**config.mk**
```make
export PLATFORM = ihp-sg13g2
export DESIGN_NAME = fifo_core
export DESIGN_NICKNAME = d
export VERILOG_FILES = /design/src/rtl/fifo_core.sv
export SDC_FILE = /design/constraint.sdc
export NUM_CORES = 1
export LEC_CHECK = 0
export CAP_MARGIN = 10
export CORE_MARGIN = 30
export CORE_UTILIZATION = 45
export CTS_CLUSTER_SIZE = 7
export DETAILED_ROUTE_END_ITERATION = 8
export DONT_BUFFER_PORTS = 1
export GPL_TIMING_DRIVEN = 1
export PLACE_DENSITY = 0.64
export SLEW_MARGIN = 20
export SYNTH_ARGS = -nofsm -noshare
export SYNTH_HDL_FRONTEND = slang
export SYNTH_SLANG_ARGS = --single-unit
export TNS_END_PERCENT = 20
```
**constraint.sdc**
```tcl
create_clock -name clk -period 1.9 [get_ports clk]
set_clock_uncertainty 0.2 [all_clocks]
set_input_delay 0.19 -clock clk [delete_from_list [all_inputs] [get_ports clk]]
set_output_delay 0.19 -clock clk [all_outputs]
set_load 0.02 [all_outputs]
```
**src/rtl/fifo_core.sv**
```systemverilog
// Single-clock byte FIFO with registered read data, occupancy count,
// almost-full/almost-empty thresholds and sticky overflow/underflow flags.
module fifo_core #(
  parameter int unsigned DATA_WIDTH          = 8,
  parameter int unsigned ADDR_WIDTH          = 3,
  parameter int unsigned ALMOST_FULL_THRESH  = 6,
  parameter int unsigned ALMOST_EMPTY_THRESH = 2
) (
  input  logic                  clk,
  input  logic                  rst_n,
  input  logic                  w_en,
  input  logic                  r_en,
  input  logic [DATA_WIDTH-1:0] data_in,
  output logic [DATA_WIDTH-1:0] data_out,
  output logic                  full,
  output logic                  empty,
  output logic [ADDR_WIDTH:0]   count,
  output logic                  almost_full,
  output logic                  almost_empty,
  output logic                  overflow,
  output logic                  underflow
);

  localparam int unsigned         DEPTH   = 1 << ADDR_WIDTH;
  localparam logic [ADDR_WIDTH:0] DEPTH_C = (ADDR_WIDTH+1)'(DEPTH);
  localparam logic [ADDR_WIDTH:0] AF_C    = (ADDR_WIDTH+1)'(ALMOST_FULL_THRESH);
  localparam logic [ADDR_WIDTH:0] AE_C    = (ADDR_WIDTH+1)'(ALMOST_EMPTY_THRESH);

  // The extra MSB on each pointer distinguishes full from empty when the
  // address bits are equal; the difference is the occupancy directly.
  logic [ADDR_WIDTH:0]   wptr;
  logic [ADDR_WIDTH:0]   rptr;
  logic [DATA_WIDTH-1:0] mem [DEPTH];
  logic                  wr_ok;
  logic                  rd_ok;

  assign count        = wptr - rptr;
  assign full         = (count == DEPTH_C);
  assign empty        = (count == '0);
  assign almost_full  = (count >= AF_C);
  assign almost_empty = (count <= AE_C);

  // Acceptance uses the flags as they stand before the edge, so a write at
  // full is refused even when a read frees a slot in the same cycle.
  assign wr_ok = w_en & ~full;
  assign rd_ok = r_en & ~empty;

  // NOTE: the storage array has no reset; its contents are only meaningful
  // between the pointers, and leaving it out of reset lets it map to RAM.
  always_ff @(posedge clk) begin
    if (wr_ok) mem[wptr[ADDR_WIDTH-1:0]] <= data_in;
  end

  // NOTE: all state here uses non-blocking assignments so every register
  // samples the pre-edge values of the pointers and flags.
  always_ff @(posedge clk or negedge rst_n) begin
    if (!rst_n) begin
      wptr      <= '0;
      rptr      <= '0;
      data_out  <= '0;
      overflow  <= 1'b0;
      underflow <= 1'b0;
    end else begin
      if (wr_ok) wptr <= wptr + 1'b1;
      if (rd_ok) begin
        data_out <= mem[rptr[ADDR_WIDTH-1:0]];
        rptr     <= rptr + 1'b1;
      end
      if (w_en && full)  overflow  <= 1'b1;
      if (r_en && empty) underflow <= 1'b1;
    end
  end

endmodule

```
# Yosys cells after proc, flatten, opt, wreduce, memory -nomap -nowiden
# Memory sizes are Yosys's and may differ from the RTL's. A register that Yosys moved wholly into a read port is not among the register bits.
# Index checks and enable logic that the tools add are counted.
[totals] elab_cells=21 memories=1 out_inout_bits=18 register_bits=10 ram_bits=64 input_bits=12
[op_classes] n_reduce_logical=4 n_mux=2 order_cmp=2 addsub=3 bitwise_logic=4 n_eq_ne=1
[mem_list] name="mem" depth=8 width=8 read_ports=1 rd_clocked_by_memory_dff=1 wr=1 line="33" text="logic [DATA_WIDTH-1:0] mem [DEPTH];"
[op_table] operator="4-bit by 1-bit adder with 4-bit output (second input constant)" n=2
[op_table] operator="4-bit == test (second input constant)" n=1
[op_table] operator="4-bit by 3-bit greater-or-equal comparator with 1-bit output (second input constant)" n=1
[op_table] operator="4-bit by 2-bit less-or-equal comparator with 1-bit output (second input constant)" n=1
[op_table] operator="4-bit zero test" n=1
[op_table] operator="4-bit subtractor" n=1
[op_table] operator="1-bit bitwise AND" n=2
[op_table] operator="1-bit logical AND" n=2
[op_table] operator="1-bit 2-to-1 mux" n=2
[op_table] operator="1-bit NOT" n=2
[op_table] operator="1-bit zero test" n=1

# Depth between registers and ports, before layout
# Gate-level depths: netlist of run 1.
[logic_depth] depth_word=6 depth_mapped=7 mapped_depth_nobuf=5

# Worst setup path after synthesis of run 1
# Ideal clock, no wire load.
[synth_path] kind="reg-to-reg" from="reg wptr[2]" to="reg data_out[0], read port of mem" path_buffers=2 setup_slack_ps=383 arrival_ps=1195 synth_period_minus_slack_ps=1517 path_stages_with_launch=8 cell_sequence="dfrbpq_1 > buf_16 > xnor2_1 > nand3_1 > nor3_2 > nand2b_1 > buf_2 > mux2_1"
[synth_between] elab_chain_len=4
[synth_lines] item="start: declaration" line="31" text="logic [ADDR_WIDTH:0] wptr;"
[synth_lines] item="start signal: assignment" line="64" text="if (wr_ok) wptr <= wptr + 1'b1;"
[synth_lines] item="4-bit subtractor" line="37" text="assign count = wptr - rptr;"
[synth_lines] item="4-bit zero test" line="39" text="assign empty = (count == '0);"
[synth_lines] item="named net empty" line="16" text="output logic empty,"
[synth_lines] item="1-bit NOT" line="46" text="assign rd_ok = r_en & ~empty;"
[synth_lines] item="1-bit bitwise AND" line="46"
[synth_lines] item="end: declaration" line="14" text="output logic [DATA_WIDTH-1:0] data_out,"
# The timed path passes the listed nets, and every way through them passes these cells.
# A chain may end at the register's enable or synchronous reset.

# Final worst setup path of run 1
[layout_path] from="reg wptr[1]" to="out almost_full"
[layout_between] elab_chain_len=2
[layout_lines] item="4-bit subtractor" line="37"
[layout_lines] item="4-bit by 3-bit greater-or-equal comparator with 1-bit output" line="40" text="assign almost_full = (count >= AF_C);"
[layout_lines] item="end: declaration" line="18" text="output logic almost_full,"
# No other way between the ends.

==> summary.txt, run 1 <==
Cells and area
  – Final core occ: 53.47%
  – Fin nets: 393
  – Layout area overhead: 17.24%
  – ANT cells: 0
  – Final Cell Area: 8355 um2
  – Fraction of layout cells with a size suffix above 1: 9.160%

Global routing
  – GRT Total Usage: 4.932%
  – Antenna violations before repair: 0
  – First-pass GRT wire length: 18,410 um
  – Vias in the first global route: 2,623
  – Gr ovfl total: 0
  – Largest net degree at the start of global routing: 19

Floorplan
  – Tapcells: 0
  – DIE AREA: 34,540 um2
  – # rows: 33
  – Die Y: 185.8 um
  – Starting density of the core: 45.61%
  – Die width: 185.8 um
  – I/O pin count: 30
  – Core area: 15,630 um2

Worst hold path
  – Hold Crit Class: primary input to flip-flop

Power
  – Pwr Density: 903.3 nW/um2
  – Total Power: 7.548 mW
  – Static leakage: 506.1 nW
  – Worst VDD drop: 12.65 mV

Synth
  – #FFs+latches synth: 82
  – Number of distinct library cells after synthesis: 32
  – Sequential area share after synthesis: 56.37%
  – Post-Syn Area per Cell: 26.59 um2
  – Synthesis warning total: 1
  – Mapped Cells: 268
  – Mapped Area: 7127 um2

Critical path
  – Critical path's largest stage delay: 190 ps
  – Crit path max fanout: 8
  – Worst Setup Start Kind: flip-flop
  – CP required: 1510 ps
  – Slowest cell on crit path: dfrbpq_1
  – Worst path cell trace: buf_1 -> buf_4 -> inv_1 -> and2_1 -> a21o_1 -> a221oi_1 -> buf_2
  – Critical path endpoint category: output port
  – Crit path kind: flip-flop to output port
  – Critical Path AT: 1420 ps

CTS
  – Later-pin clock latency in the skew report: 330 ps
  – CTS buffer count: 17
  – Root buffer cell: buf_4
  – Number of H-tree levels: 4
  – Clk slew on worst S/H paths: 40 ps
  – Clock buffer depth: 2
  – CTS sink count: 82
  – CTS tree: built

STA
  – Setup TNS: 0 ps
  – Max Fclk: 553.6 MHz
  – Slew margin rel.: 83.45%
  – Final setup viols: 0
  – Worst-Margin Slew: 415.1 ps
  – Unrepaired setup endpoints after global routing: no
  – Worst Setup Slack, final: 93.66 ps
  – Max-fanout violation count: 1
  – Final Hold Fails: 0
  – Fin crit period: 1806 ps
  – Crit share post-route: 95.07%
  – Max-slew violations: 0

Place
  – Area after DPL: 7626 um2
  – Place WS: 204.7 ps
  – DP Wirelength: 8521 um
  – Port buffer count: 0
  – Final RePlAce weighted congestion: 0.4774

Route
  – Initial DRC Count: 79
  – Top Metal Used: Metal4
  – Vias/cell: 5.931
  – Wl on Metal2: 6391 um
  – DR WL/cell: 30.84 um
  – Drt pass-1 iters: 4
  – Total Wirelength: 12,120 um
  – Remaining routing DRC violations: 0
  – Metal3 WL: 5694 um
  – Metal4 WL: 33 um
  – Total number of vias: 2,331
  – DRT antenna net count: 0

Flow run
  – Max Cap Viol: 0

Status
  – Failing checks: max-fanout violations
  – Status: complete, but fails checks
## placed cells by master, fill, tap and decap left out, types with 3 or more instances in the layout
| cell | count |
|---|---|
| buf_8 | 18 |
| xor2_1 | 5 |
| tiehi | 64 |
| inv_1 | 18 |
| a21o_1 | 3 |
| mux4_1 | 16 |
| o21ai_1 | 4 |
| nand3_1 | 3 |
| a21oi_1 | 7 |
| buf_1 | 23 |
| xnor2_1 | 10 |
| nand2b_1 | 6 |
| dlygate4sd3_1 | 12 |
| buf_2 | 6 |
| nand2_1 | 4 |
| mux2_1 | 80 |
| nor2_1 | 4 |
| buf_4 | 4 |
| nor4_2 | 4 |
| dfrbpq_1 | 81 |
| nor3_1 | 4 |
## worst paths after layout
path / slack [ps] / cells after the start / end / start
max: 90 / 7 / almost_full / wptr[1]
min: 40 / 3 / mem[5][0] / w_en
max reg2reg: 220 / 5 / mem[1][6] / rptr[2]
min reg2reg: 110 / 1 / wptr[3] / wptr[3]
max in group asynchronous: 930 / 2 / data_out[6] / rst_n
min in group asynchronous: 230 / 1 / wptr[3] / rst_n
## kinds of logic after synthesis
kind of cell,share of synthesized area (%)
AND/OR/NAND/NOR,5.855
buffers and inverters,3.259
XOR/XNOR,3.055
AO/OA/AOI/OAI,2.443
other,0.1018
multiplexers,28.92
flip-flops,56.37
## routing by layer
layer	vias to the layer above	GRT usage [%]
Metal5	-	0
Metal4	0	0
Metal3	6	8.376
Metal2	1084	11.69
Metal1	1241	-
## critical path: cells and delay by family (launching register included)
family / cells / cell delay (ps)
AND/OR/NAND/NOR: 1 / 90
AO/OA/AOI/OAI: 2 / 240
flip-flops: 1 / 190
buffers and inverters: 4 / 560
## repair_timing
| item | 4_1_cts | 5_1_grt |
|---|---|---|
| endpoints found under the setup margin | 3 | 1 |
| gates cloned | 0 | 0 |
| setup buffers | 2 | 2 |
| resized for setup | 1 | 4 |
| hold buffers | 12 | 0 |
| hold endpoints to repair | 91 | 0 |
## flip-flops by register name (all words and copies together), names as in the netlist
signal,count
wptr,4
underflow,1
overflow,1
data_out,8
mem,64
rptr,4
## stage by stage
stage          hold WS [ps]  instances
3_5_place_dp          99.59        344
4_1_cts               17.95        389
5_1_grt               29.77        393
6_report              42.60        393
2_1_floorplan         81.64        331
3_3_place_gp          99.03        344
## synthesized netlist by cell type, drive strengths merged
cell     n  share of area (%)
dfrbpq  82                 56
mux2    80                 20
mux4    16                8.6
buf     15                3.0
xnor2   10                2.0
a21oi    7               0.89
nand2b   6               0.76
nor3     5               0.74
xor2     5                1.0
inv      4               0.31
nand2    4               0.41
nor2     4               0.41
nor4     4                1.2
o21ai    4               0.51
a21o     3               0.53
nand3    3               0.38
a22oi    2               0.30
and2     2               0.25
nor2b    2               0.25
or2      2               0.25
or4      2               0.41
a221oi   1               0.20
and3     1               0.18
and4     1               0.23
nand3b   1               0.18
or3      1               0.18
tiehi    1               0.10
## final cells by class
cell class,instances,area [um2]
Clock buffer,17,391.9
Clock inverter,14,76.20
Fill cell,831,7272
Inverter,4,21.77
Multi-Input combinational cell,166,2874
Sequential cell,82,4019
Tie cell,64,464.5
Timing Repair Buffer,46,508.0
## report_power, final
part	switching, mW	total, mW	internal [mW]
clock network	0.469	1.13	0.656
logic	1.08	2.49	1.42
registers	0.393	3.93	3.53
total	1.94	7.55	5.61
Note: power is estimated with default switching activity, not from simulation.
==> inputs of run 2 (changes only) <==
--- a/config.mk
+++ b/config.mk
@@ -12,9 +12,9 @@
 export DETAILED_ROUTE_END_ITERATION = 8
 export DONT_BUFFER_PORTS = 1
 export GPL_TIMING_DRIVEN = 1
-export PLACE_DENSITY = 0.64
+export PLACE_DENSITY = 0.69
 export SLEW_MARGIN = 20
 export SYNTH_ARGS = -nofsm -noshare
 export SYNTH_HDL_FRONTEND = slang
 export SYNTH_SLANG_ARGS = --single-unit
-export TNS_END_PERCENT = 20
+export TNS_END_PERCENT = 30
==> run 2 against run 1 <==
  * The flow still finishes with violations (max-fanout violations)
  * Flip-flop and latch count unchanged
  * Global-route usage decreased by 0.13 points
  * Final cell count shrank 1.0%
  * Setup slack better by 34 ps
  * Count of clock-buffer cells in the layout unchanged
  * Sequential share of layout area rose by 0.42 points
  * Die area did not move
  * Register-to-register slack barely moved
  * Highest routed layer unchanged
  * Non-clock buffer count shrank 4
==> summary.txt, run 2 (same netlist as run 1, synthesis figures left out) <==
CTS
  – Number of H-tree levels: 4 (unchanged)
  – CTS sink count: 82 (unchanged)
  – CTS tree: built
  – Clock buffer depth: 2 (unchanged)
  – CTS buffer count: 17 (unchanged)
  – # Post-CTS Setup Buffers: 0 (-2)
  – Clk slew on worst S/H paths: 30 ps (about the same)
  – Later-pin clock latency in the skew report: 330 ps (about the same)
  – Root buffer cell: buf_4

STA
  – Max Fclk: 564.2 MHz (+1.9%)
  – Unrepaired setup endpoints after global routing: no
  – Max-slew violations: 0 (unchanged)
  – Worst Setup Slack, final: 127.5 ps (+33.83 ps)
  – Final Hold Fails: 0 (unchanged)
  – Max-fanout violation count: 1 (unchanged)
  – Setup TNS: 0 ps (unchanged)
  – Final setup viols: 0 (unchanged)
  – Worst-Margin Slew: 377.0 ps (-38.06 ps)
  – Slew margin rel.: 84.96% (+1.5 points)
  – Crit share post-route: 93.29% (-1.8 points)
  – Fin crit period: 1773 ps (-33.83 ps)

Critical path
  – Critical path endpoint category: output port
  – R2r startpoint: rptr[1]
  – Crit path max fanout: 8 (unchanged)
  – Worst path top cell family by delay: compound AO/OA/AOI/OAI gates
  – Critical Path AT: 1380 ps (-40 ps)
  – Worst setup path start: rptr[0]
  – Flop2flop setup slack: 230 ps (about the same)
  – Worst Setup Start Kind: flip-flop
  – Critical path's largest stage delay: 250 ps (+60 ps)
  – Crit. path cell count: 6 (-1)
  – Crit path kind: flip-flop to output port
  – Worst r2r dst: data_out[7]
  – Critical path buffers and inverters: 1 (-3)
  – Slowest cell on crit path: dfrbpq_1
  – Worst reg2reg path depth: 5 (unchanged)
  – Critical Path End: almost_full
  – CP required: 1510 ps (about the same)
  – Worst path cell trace: nand2b_2 -> and2_1 -> o21ai_1 -> a22oi_1 -> a221oi_1 -> buf_1

Floorplan
  – Die Y: 185.8 um (unchanged)
  – Starting density of the core: 45.61% (unchanged)
  – Core area: 15,630 um2 (unchanged)
  – # rows: 33 (unchanged)
  – I/O pin count: 30 (unchanged)
  – Tapcells: 0 (unchanged)
  – Die width: 185.8 um (unchanged)
  – DIE AREA: 34,540 um2 (unchanged)

Status
  – Status: complete, but fails checks
  – Failing checks: max-fanout violations

Flow run
  – Max Cap Viol: 0 (unchanged)

Global routing
  – Vias in the first global route: 2,590 (-1.3%)
  – Gr ovfl total: 0 (unchanged)
  – Antenna violations before repair: 0 (unchanged)
  – First-pass GRT wire length: 18,000 um (-2.2%)
  – Largest net degree at the start of global routing: 19 (unchanged)
  – GRT Total Usage: 4.801% (-0.13 points)

Worst hold path
  – WHS Path Cells: 1 (-2)
  – Hold Crit Class: flip-flop to flip-flop

Power
  – Worst VDD drop: 11.04 mV (-13%)
  – Clock power frac: 14.9% (about the same)
  – P_int: 5.573 mW (-0.67%)
  – Sequential Power Share: 52.5% (+0.5 points)
  – Switching Share: 25.56% (-0.11 points)
  – Net switching power: 1.913 mW (-1.2%)
  – Pwr Density: 904.2 nW/um2 (+0.10%)
  – Comb pwr share: 32.7% (-0.4 points)
  – Static leakage: 512.2 nW (+1.2%)

Cells and area
  – Fillers: 819 (-1.4%)
  – Multi-input gate area: 2879 um2 (+0.19%)
  – Fraction of layout cells with a size suffix above 1: 7.712% (-1.4 points)
  – Commonest non-fill, non-tap cell in the layout: dfrbpq_1
  – Most frequent cells in the layout: 82 x dfrbpq_1, 80 x mux2_1, 64 x tiehi
  – Fin nets: 389 (-1.0%)
  – Max reg flops: 64 (unchanged)
  – FF+latch area: 4017 um2 (about the same)
  – ANT cells: 0 (unchanged)
  – Final core occ: 52.98% (-0.49 points)
  – Layout area overhead: 16.17%

Route
  – Drt pass-1 iters: 4 (unchanged)
  – Vias/cell: 6.059 (+2.2%)
  – Initial DRC Count: 118 (+49%)
  – Total number of vias: 2,357 (+1.1%)
  – Remaining routing DRC violations: 0 (unchanged)
  – DRT antenna net count: 0 (unchanged)
  – DR WL/cell: 30.18 um (-2.1%)
  – Total Wirelength: 11,740 um (-3.1%)

Place
  – Port buffer count: 0 (unchanged)
  – Place WS: 245.7 ps (+41.00 ps)
  – DP Wirelength: 8419 um (-1.2%)
  – Final RePlAce weighted congestion: 0.4807 (+0.69%)
run 2: worst min path at each step:
stage,to,slack (ps),startpoint
3_5_place_dp,data_out[2],100,rst_n
2_1_floorplan,wptr[3],80,wptr[3]
6_report,wptr[3],110,wptr[3]
5_1_grt,mem[2][7],120,w_en
3_3_place_gp,underflow,100,rst_n
4_1_cts,wptr[3],110,wptr[3]
run 2: layout make-up:
type | instances | share of cell area, %
inverter | 4 | 0.2630
clock buffer | 17 | 4.734
tie | 64 | 5.610
multi-input combinational | 166 | 34.78
clock inverter | 14 | 0.9204
sequential | 82 | 48.52
timing repair buffer | 42 | 5.172
run 2: power groups by stage:
| stage | Combinational [mW] | Clock, mW | Sequential [mW] |
|---|---|---|---|
| floorplan | 2.10 | 0 | 3.81 |
| global route | 2.65 | 1.20 | 4.01 |
| detailed placement | 2.41 | 0 | 3.96 |
| finish | 2.45 | 1.11 | 3.93 |
| global placement | 2.37 | 0 | 3.95 |
| CTS | 2.46 | 1.14 | 3.94 |
run 2: timing repair:
item,in CTS,in global routing
hold buffers,11,0
gates resized for setup,0,3
hold endpoints to repair,92,0
endpoints found under the setup margin,0,3
run 2: through the flow:
stage	hold WS, ps	area [um2]	total power, mW	std cells
final	108.3	8279	7.486	389
after global routing	124.0	8279	7.858	389
after CTS	111.5	8254	7.545	387
after detailed placement	100.4	7606	6.371	345
after global placement	100.1	7606	6.325	345
after floorplan	81.64	7584	5.910	331
run 2: routing by layer:
metal	track usage [%]	vias to the layer above	wire [um]
Metal3	7.839	34	5247
Metal5	0	-	0
Metal4	0.1298	0	184
Metal2	11.65	1087	6308
Metal1	-	1236	-
run 2: worst reg2reg max path, stage delays in order, from the launching register on:
cell      delay [ps]
dfrbpq_1         250
buf_1            210
buf_1            330
mux4_1           330
mux2_1           130
mux2_1           110
==> inputs of run 3 (changes only) <==
--- a/config.mk
+++ b/config.mk
@@ -6,13 +6,14 @@
 export NUM_CORES = 1
 export LEC_CHECK = 0
 export CAP_MARGIN = 10
-export CORE_MARGIN = 30
+export CELL_PAD_IN_SITES_DETAIL_PLACEMENT = 0
+export CELL_PAD_IN_SITES_GLOBAL_PLACEMENT = 1
 export CORE_UTILIZATION = 45
 export CTS_CLUSTER_SIZE = 7
 export DETAILED_ROUTE_END_ITERATION = 8
 export DONT_BUFFER_PORTS = 1
 export GPL_TIMING_DRIVEN = 1
-export PLACE_DENSITY = 0.69
+export PLACE_DENSITY = 0.77
 export SLEW_MARGIN = 20
 export SYNTH_ARGS = -nofsm -noshare
 export SYNTH_HDL_FRONTEND = slang
==> run 3 against run 2 <==
  * The run still ends with max-fanout violations unresolved
  * Sequential share of layout area fell by 0.13 points
  * Fmax rose by 0.70%
  * Clock power barely moved
  * Combinational power barely moved
  * Hold slack got worse by 10 ps
  * Final cell count rose by 0.26%
  * Count of clock-buffer cells in the layout did not move
  * Global-route usage rose by 1.4 points
  * Routed wire length fell by 4.4%
  * Cell area rose by 0.26%
  * Critical path depth did not move
  * Via count fell by 2.4%
  * Critical endpoint unchanged
  * Largest power group unchanged
==> summary.txt, run 3 (same netlist as run 1, synthesis figures left out) <==
Status
  – Status: complete, but fails checks
  – Failing checks: max-fanout violations

Critical path
  – Crit path kind: flip-flop to output port
  – Critical path's largest stage delay: 240 ps (about the same)
  – Slowest cell on crit path: dfrbpq_1
  – Worst reg2reg path depth: 6 (+1)
  – Crit path max fanout: 6 (-2)
  – Worst Setup Start Kind: flip-flop
  – Worst r2r dst: mem[2][3]
  – Critical path endpoint category: output port
  – Worst path top cell family by delay: compound AO/OA/AOI/OAI gates
  – CP required: 1510 ps (about the same)
  – Critical path buffers and inverters: 2 (+1)
  – Worst path cell trace: buf_1 -> nor2b_2 -> a21oi_1 -> a21o_1 -> a221oi_1 -> buf_2
  – Critical Path AT: 1370 ps (about the same)
  – Flop2flop setup slack: 240 ps (about the same)
  – R2r startpoint: rptr[3]

Power
  – Comb pwr share: 32.9% (+0.2 points)
  – Clock power frac: 15.0% (about the same)
  – Net switching power: 1.908 mW (-0.29%)
  – Sequential Power Share: 52.2% (-0.3 points)
  – Pwr Density: 903.8 nW/um2 (about the same)
  – Worst VDD drop: 14.35 mV (+30%)
  – P_int: 5.594 mW (+0.38%)
  – Static leakage: 478.0 nW (-6.7%)
  – Switching Share: 25.43% (-0.13 points)
  – Total Power: 7.502 mW (+0.21%)

Worst hold path
  – Hold Crit Start: w_en
  – Hold Crit Class: primary input to flip-flop
  – Hold path endpoint: wptr[3]
  – WHS Path Cells: 4 (+3)

Cells and area
  – Layout area overhead: 16.47%
  – Fillers: 801 (-2.2%)
  – Most frequent cells in the layout: 82 x dfrbpq_1, 80 x mux2_1, 64 x tiehi
  – FF+latch area: 4017 um2 (unchanged)
  – Cell Count, Final, Fillers Out: 390 (+0.26%)
  – Fraction of layout cells with a size suffix above 1: 8.974% (+1.3 points)
  – Commonest non-fill, non-tap cell in the layout: dfrbpq_1
  – Max reg flops: 64 (unchanged)
  – Multi-input gate area: 2879 um2 (unchanged)
  – Fin nets: 390 (+0.26%)
  – ANT cells: 0 (unchanged)

Floorplan
  – Die Y: 160.8 um (-13%)
  – Tapcells: 0 (unchanged)
  – DIE AREA: 25,870 um2 (-25%)
  – Starting density of the core: 47.03% (+1.4 points)
  – Core area: 15,150 um2 (-3.0%)
  – Die width: 160.8 um (-13%)
  – I/O pin count: 30 (unchanged)
  – # rows: 32 (-3.0%)

Route
  – Total number of vias: 2,301 (-2.4%)
  – Remaining routing DRC violations: 0 (unchanged)
  – DR WL/cell: 28.78 um (-4.6%)
  – Drt pass-1 iters: 4 (unchanged)
  – DRT antenna net count: 0 (unchanged)
  – Total Wirelength: 11,220 um (-4.4%)
  – Initial DRC Count: 104 (-12%)
  – Vias/cell: 5.900 (-2.6%)

STA
  – Max-fanout violation count: 1 (unchanged)
  – Max Fclk: 568.1 MHz (+0.70%)
  – Fin crit period: 1760 ps (-12.29 ps)
  – Slew margin rel.: 87.58% (+2.6 points)
  – Max-slew violations: 0 (unchanged)
  – Setup TNS: 0 ps (unchanged)
  – Final setup viols: 0 (unchanged)
  – Final Hold Fails: 0 (unchanged)
  – Worst-Margin Slew: 311.4 ps (-65.63 ps)
  – Crit share post-route: 92.64% (-0.65 points)
  – Unrepaired setup endpoints after global routing: no

Global routing
  – GRT Total Usage: 6.239% (+1.4 points)
  – Antenna violations before repair: 0 (unchanged)
  – Gr ovfl total: 0 (unchanged)
  – First-pass GRT wire length: 17,540 um (-2.6%)
  – Largest net degree at the start of global routing: 19 (unchanged)
  – Vias in the first global route: 2,549 (-1.6%)

CTS
  – CTS sink count: 82 (unchanged)
  – Clock buffer depth: 2 (unchanged)
  – Root buffer cell: buf_4
  – Number of H-tree levels: 4 (unchanged)
  – CTS buffer count: 17 (unchanged)
  – Later-pin clock latency in the skew report: 340 ps (about the same)
  – CTS tree: built
  – Clk slew on worst S/H paths: 40 ps (about the same)

Place
  – Inst Count DP: 341 (-1.2%)
  – Final RePlAce weighted congestion: 0.4455 (-7.3%)
  – Port buffer count: 0 (unchanged)
  – DP Wirelength: 7818 um (-7.1%)

Flow run
  – Max Cap Viol: 0 (unchanged)
==> run 3: cell types whose count changed in the layout (fill, tap and decap cells not counted) <==
cell and delta:
buf_4 +1, buf_2 +4, buf_1 -4
==> run 3: through the flow <==
step                hold WS [ps]  area, um2  utilization (%)  setup WS (ps)
floorplan                  81.64       7584                -          382.9
global placement           96.40       7582            50.04          287.1
detailed placement         94.33       7582            50.04          246.7
CTS                        93.34       8232            54.32          15.87
global route               112.6       8301            54.78          12.61
finish                     98.01       8301            54.78          139.8
==> run 3: worst max-delay path by stage <==
stage	startpoint	end	slack [ps]	cells after the start
after detailed placement	wptr[3]	mem[2][3]	250	6
after global placement	rptr[3]	mem[2][2]	290	6
final	wptr[2]	almost_full	140	6
after floorplan	wptr[2]	data_out[0]	380	7
after CTS	wptr[0]	almost_full	20	6
after global routing	wptr[2]	almost_full	10	6
==> run 3: repair_timing <==
action	4_1_cts	5_1_grt
setup buffers	0	4
setup endpoints to repair	1	3
endpoints found under the hold margin	92	0
hold buffers	11	0
resized for setup	1	5
==> run 3: power groups by stage <==
stage | Sequential [mW] | Combinational, mW | Clock [mW]
final | 3.91 | 2.47 | 1.12
after global routing | 3.98 | 2.69 | 1.22
after CTS | 3.92 | 2.44 | 1.14
after detailed placement | 3.94 | 2.40 | 0
after global placement | 3.93 | 2.37 | 0
after floorplan | 3.81 | 2.10 | 0
==> run 3: layout make-up <==
cell class	instances	area share, %
tie	64	5.596
clock inverter	14	0.9180
timing repair buffer	43	5.421
inverter	4	0.2623
clock buffer	17	4.721
sequential	82	48.39
multi-input combinational	166	34.69
==> run 3: worst reg2reg max path: cells and delay by family, from the launching register on <==
family	cells	stage delay (ps)
buf+inv	2	340
simple gates	2	390
xor+xnor	1	230
flops	1	220
mux	1	160
==> run 3: routing by layer <==
metal,up-vias,GRT usage (%),wire length (um)
Metal5,-,0,0
Metal4,0,0,80
Metal3,21,10.34,5055
Metal2,1040,15.16,6088
Metal1,1240,-,-
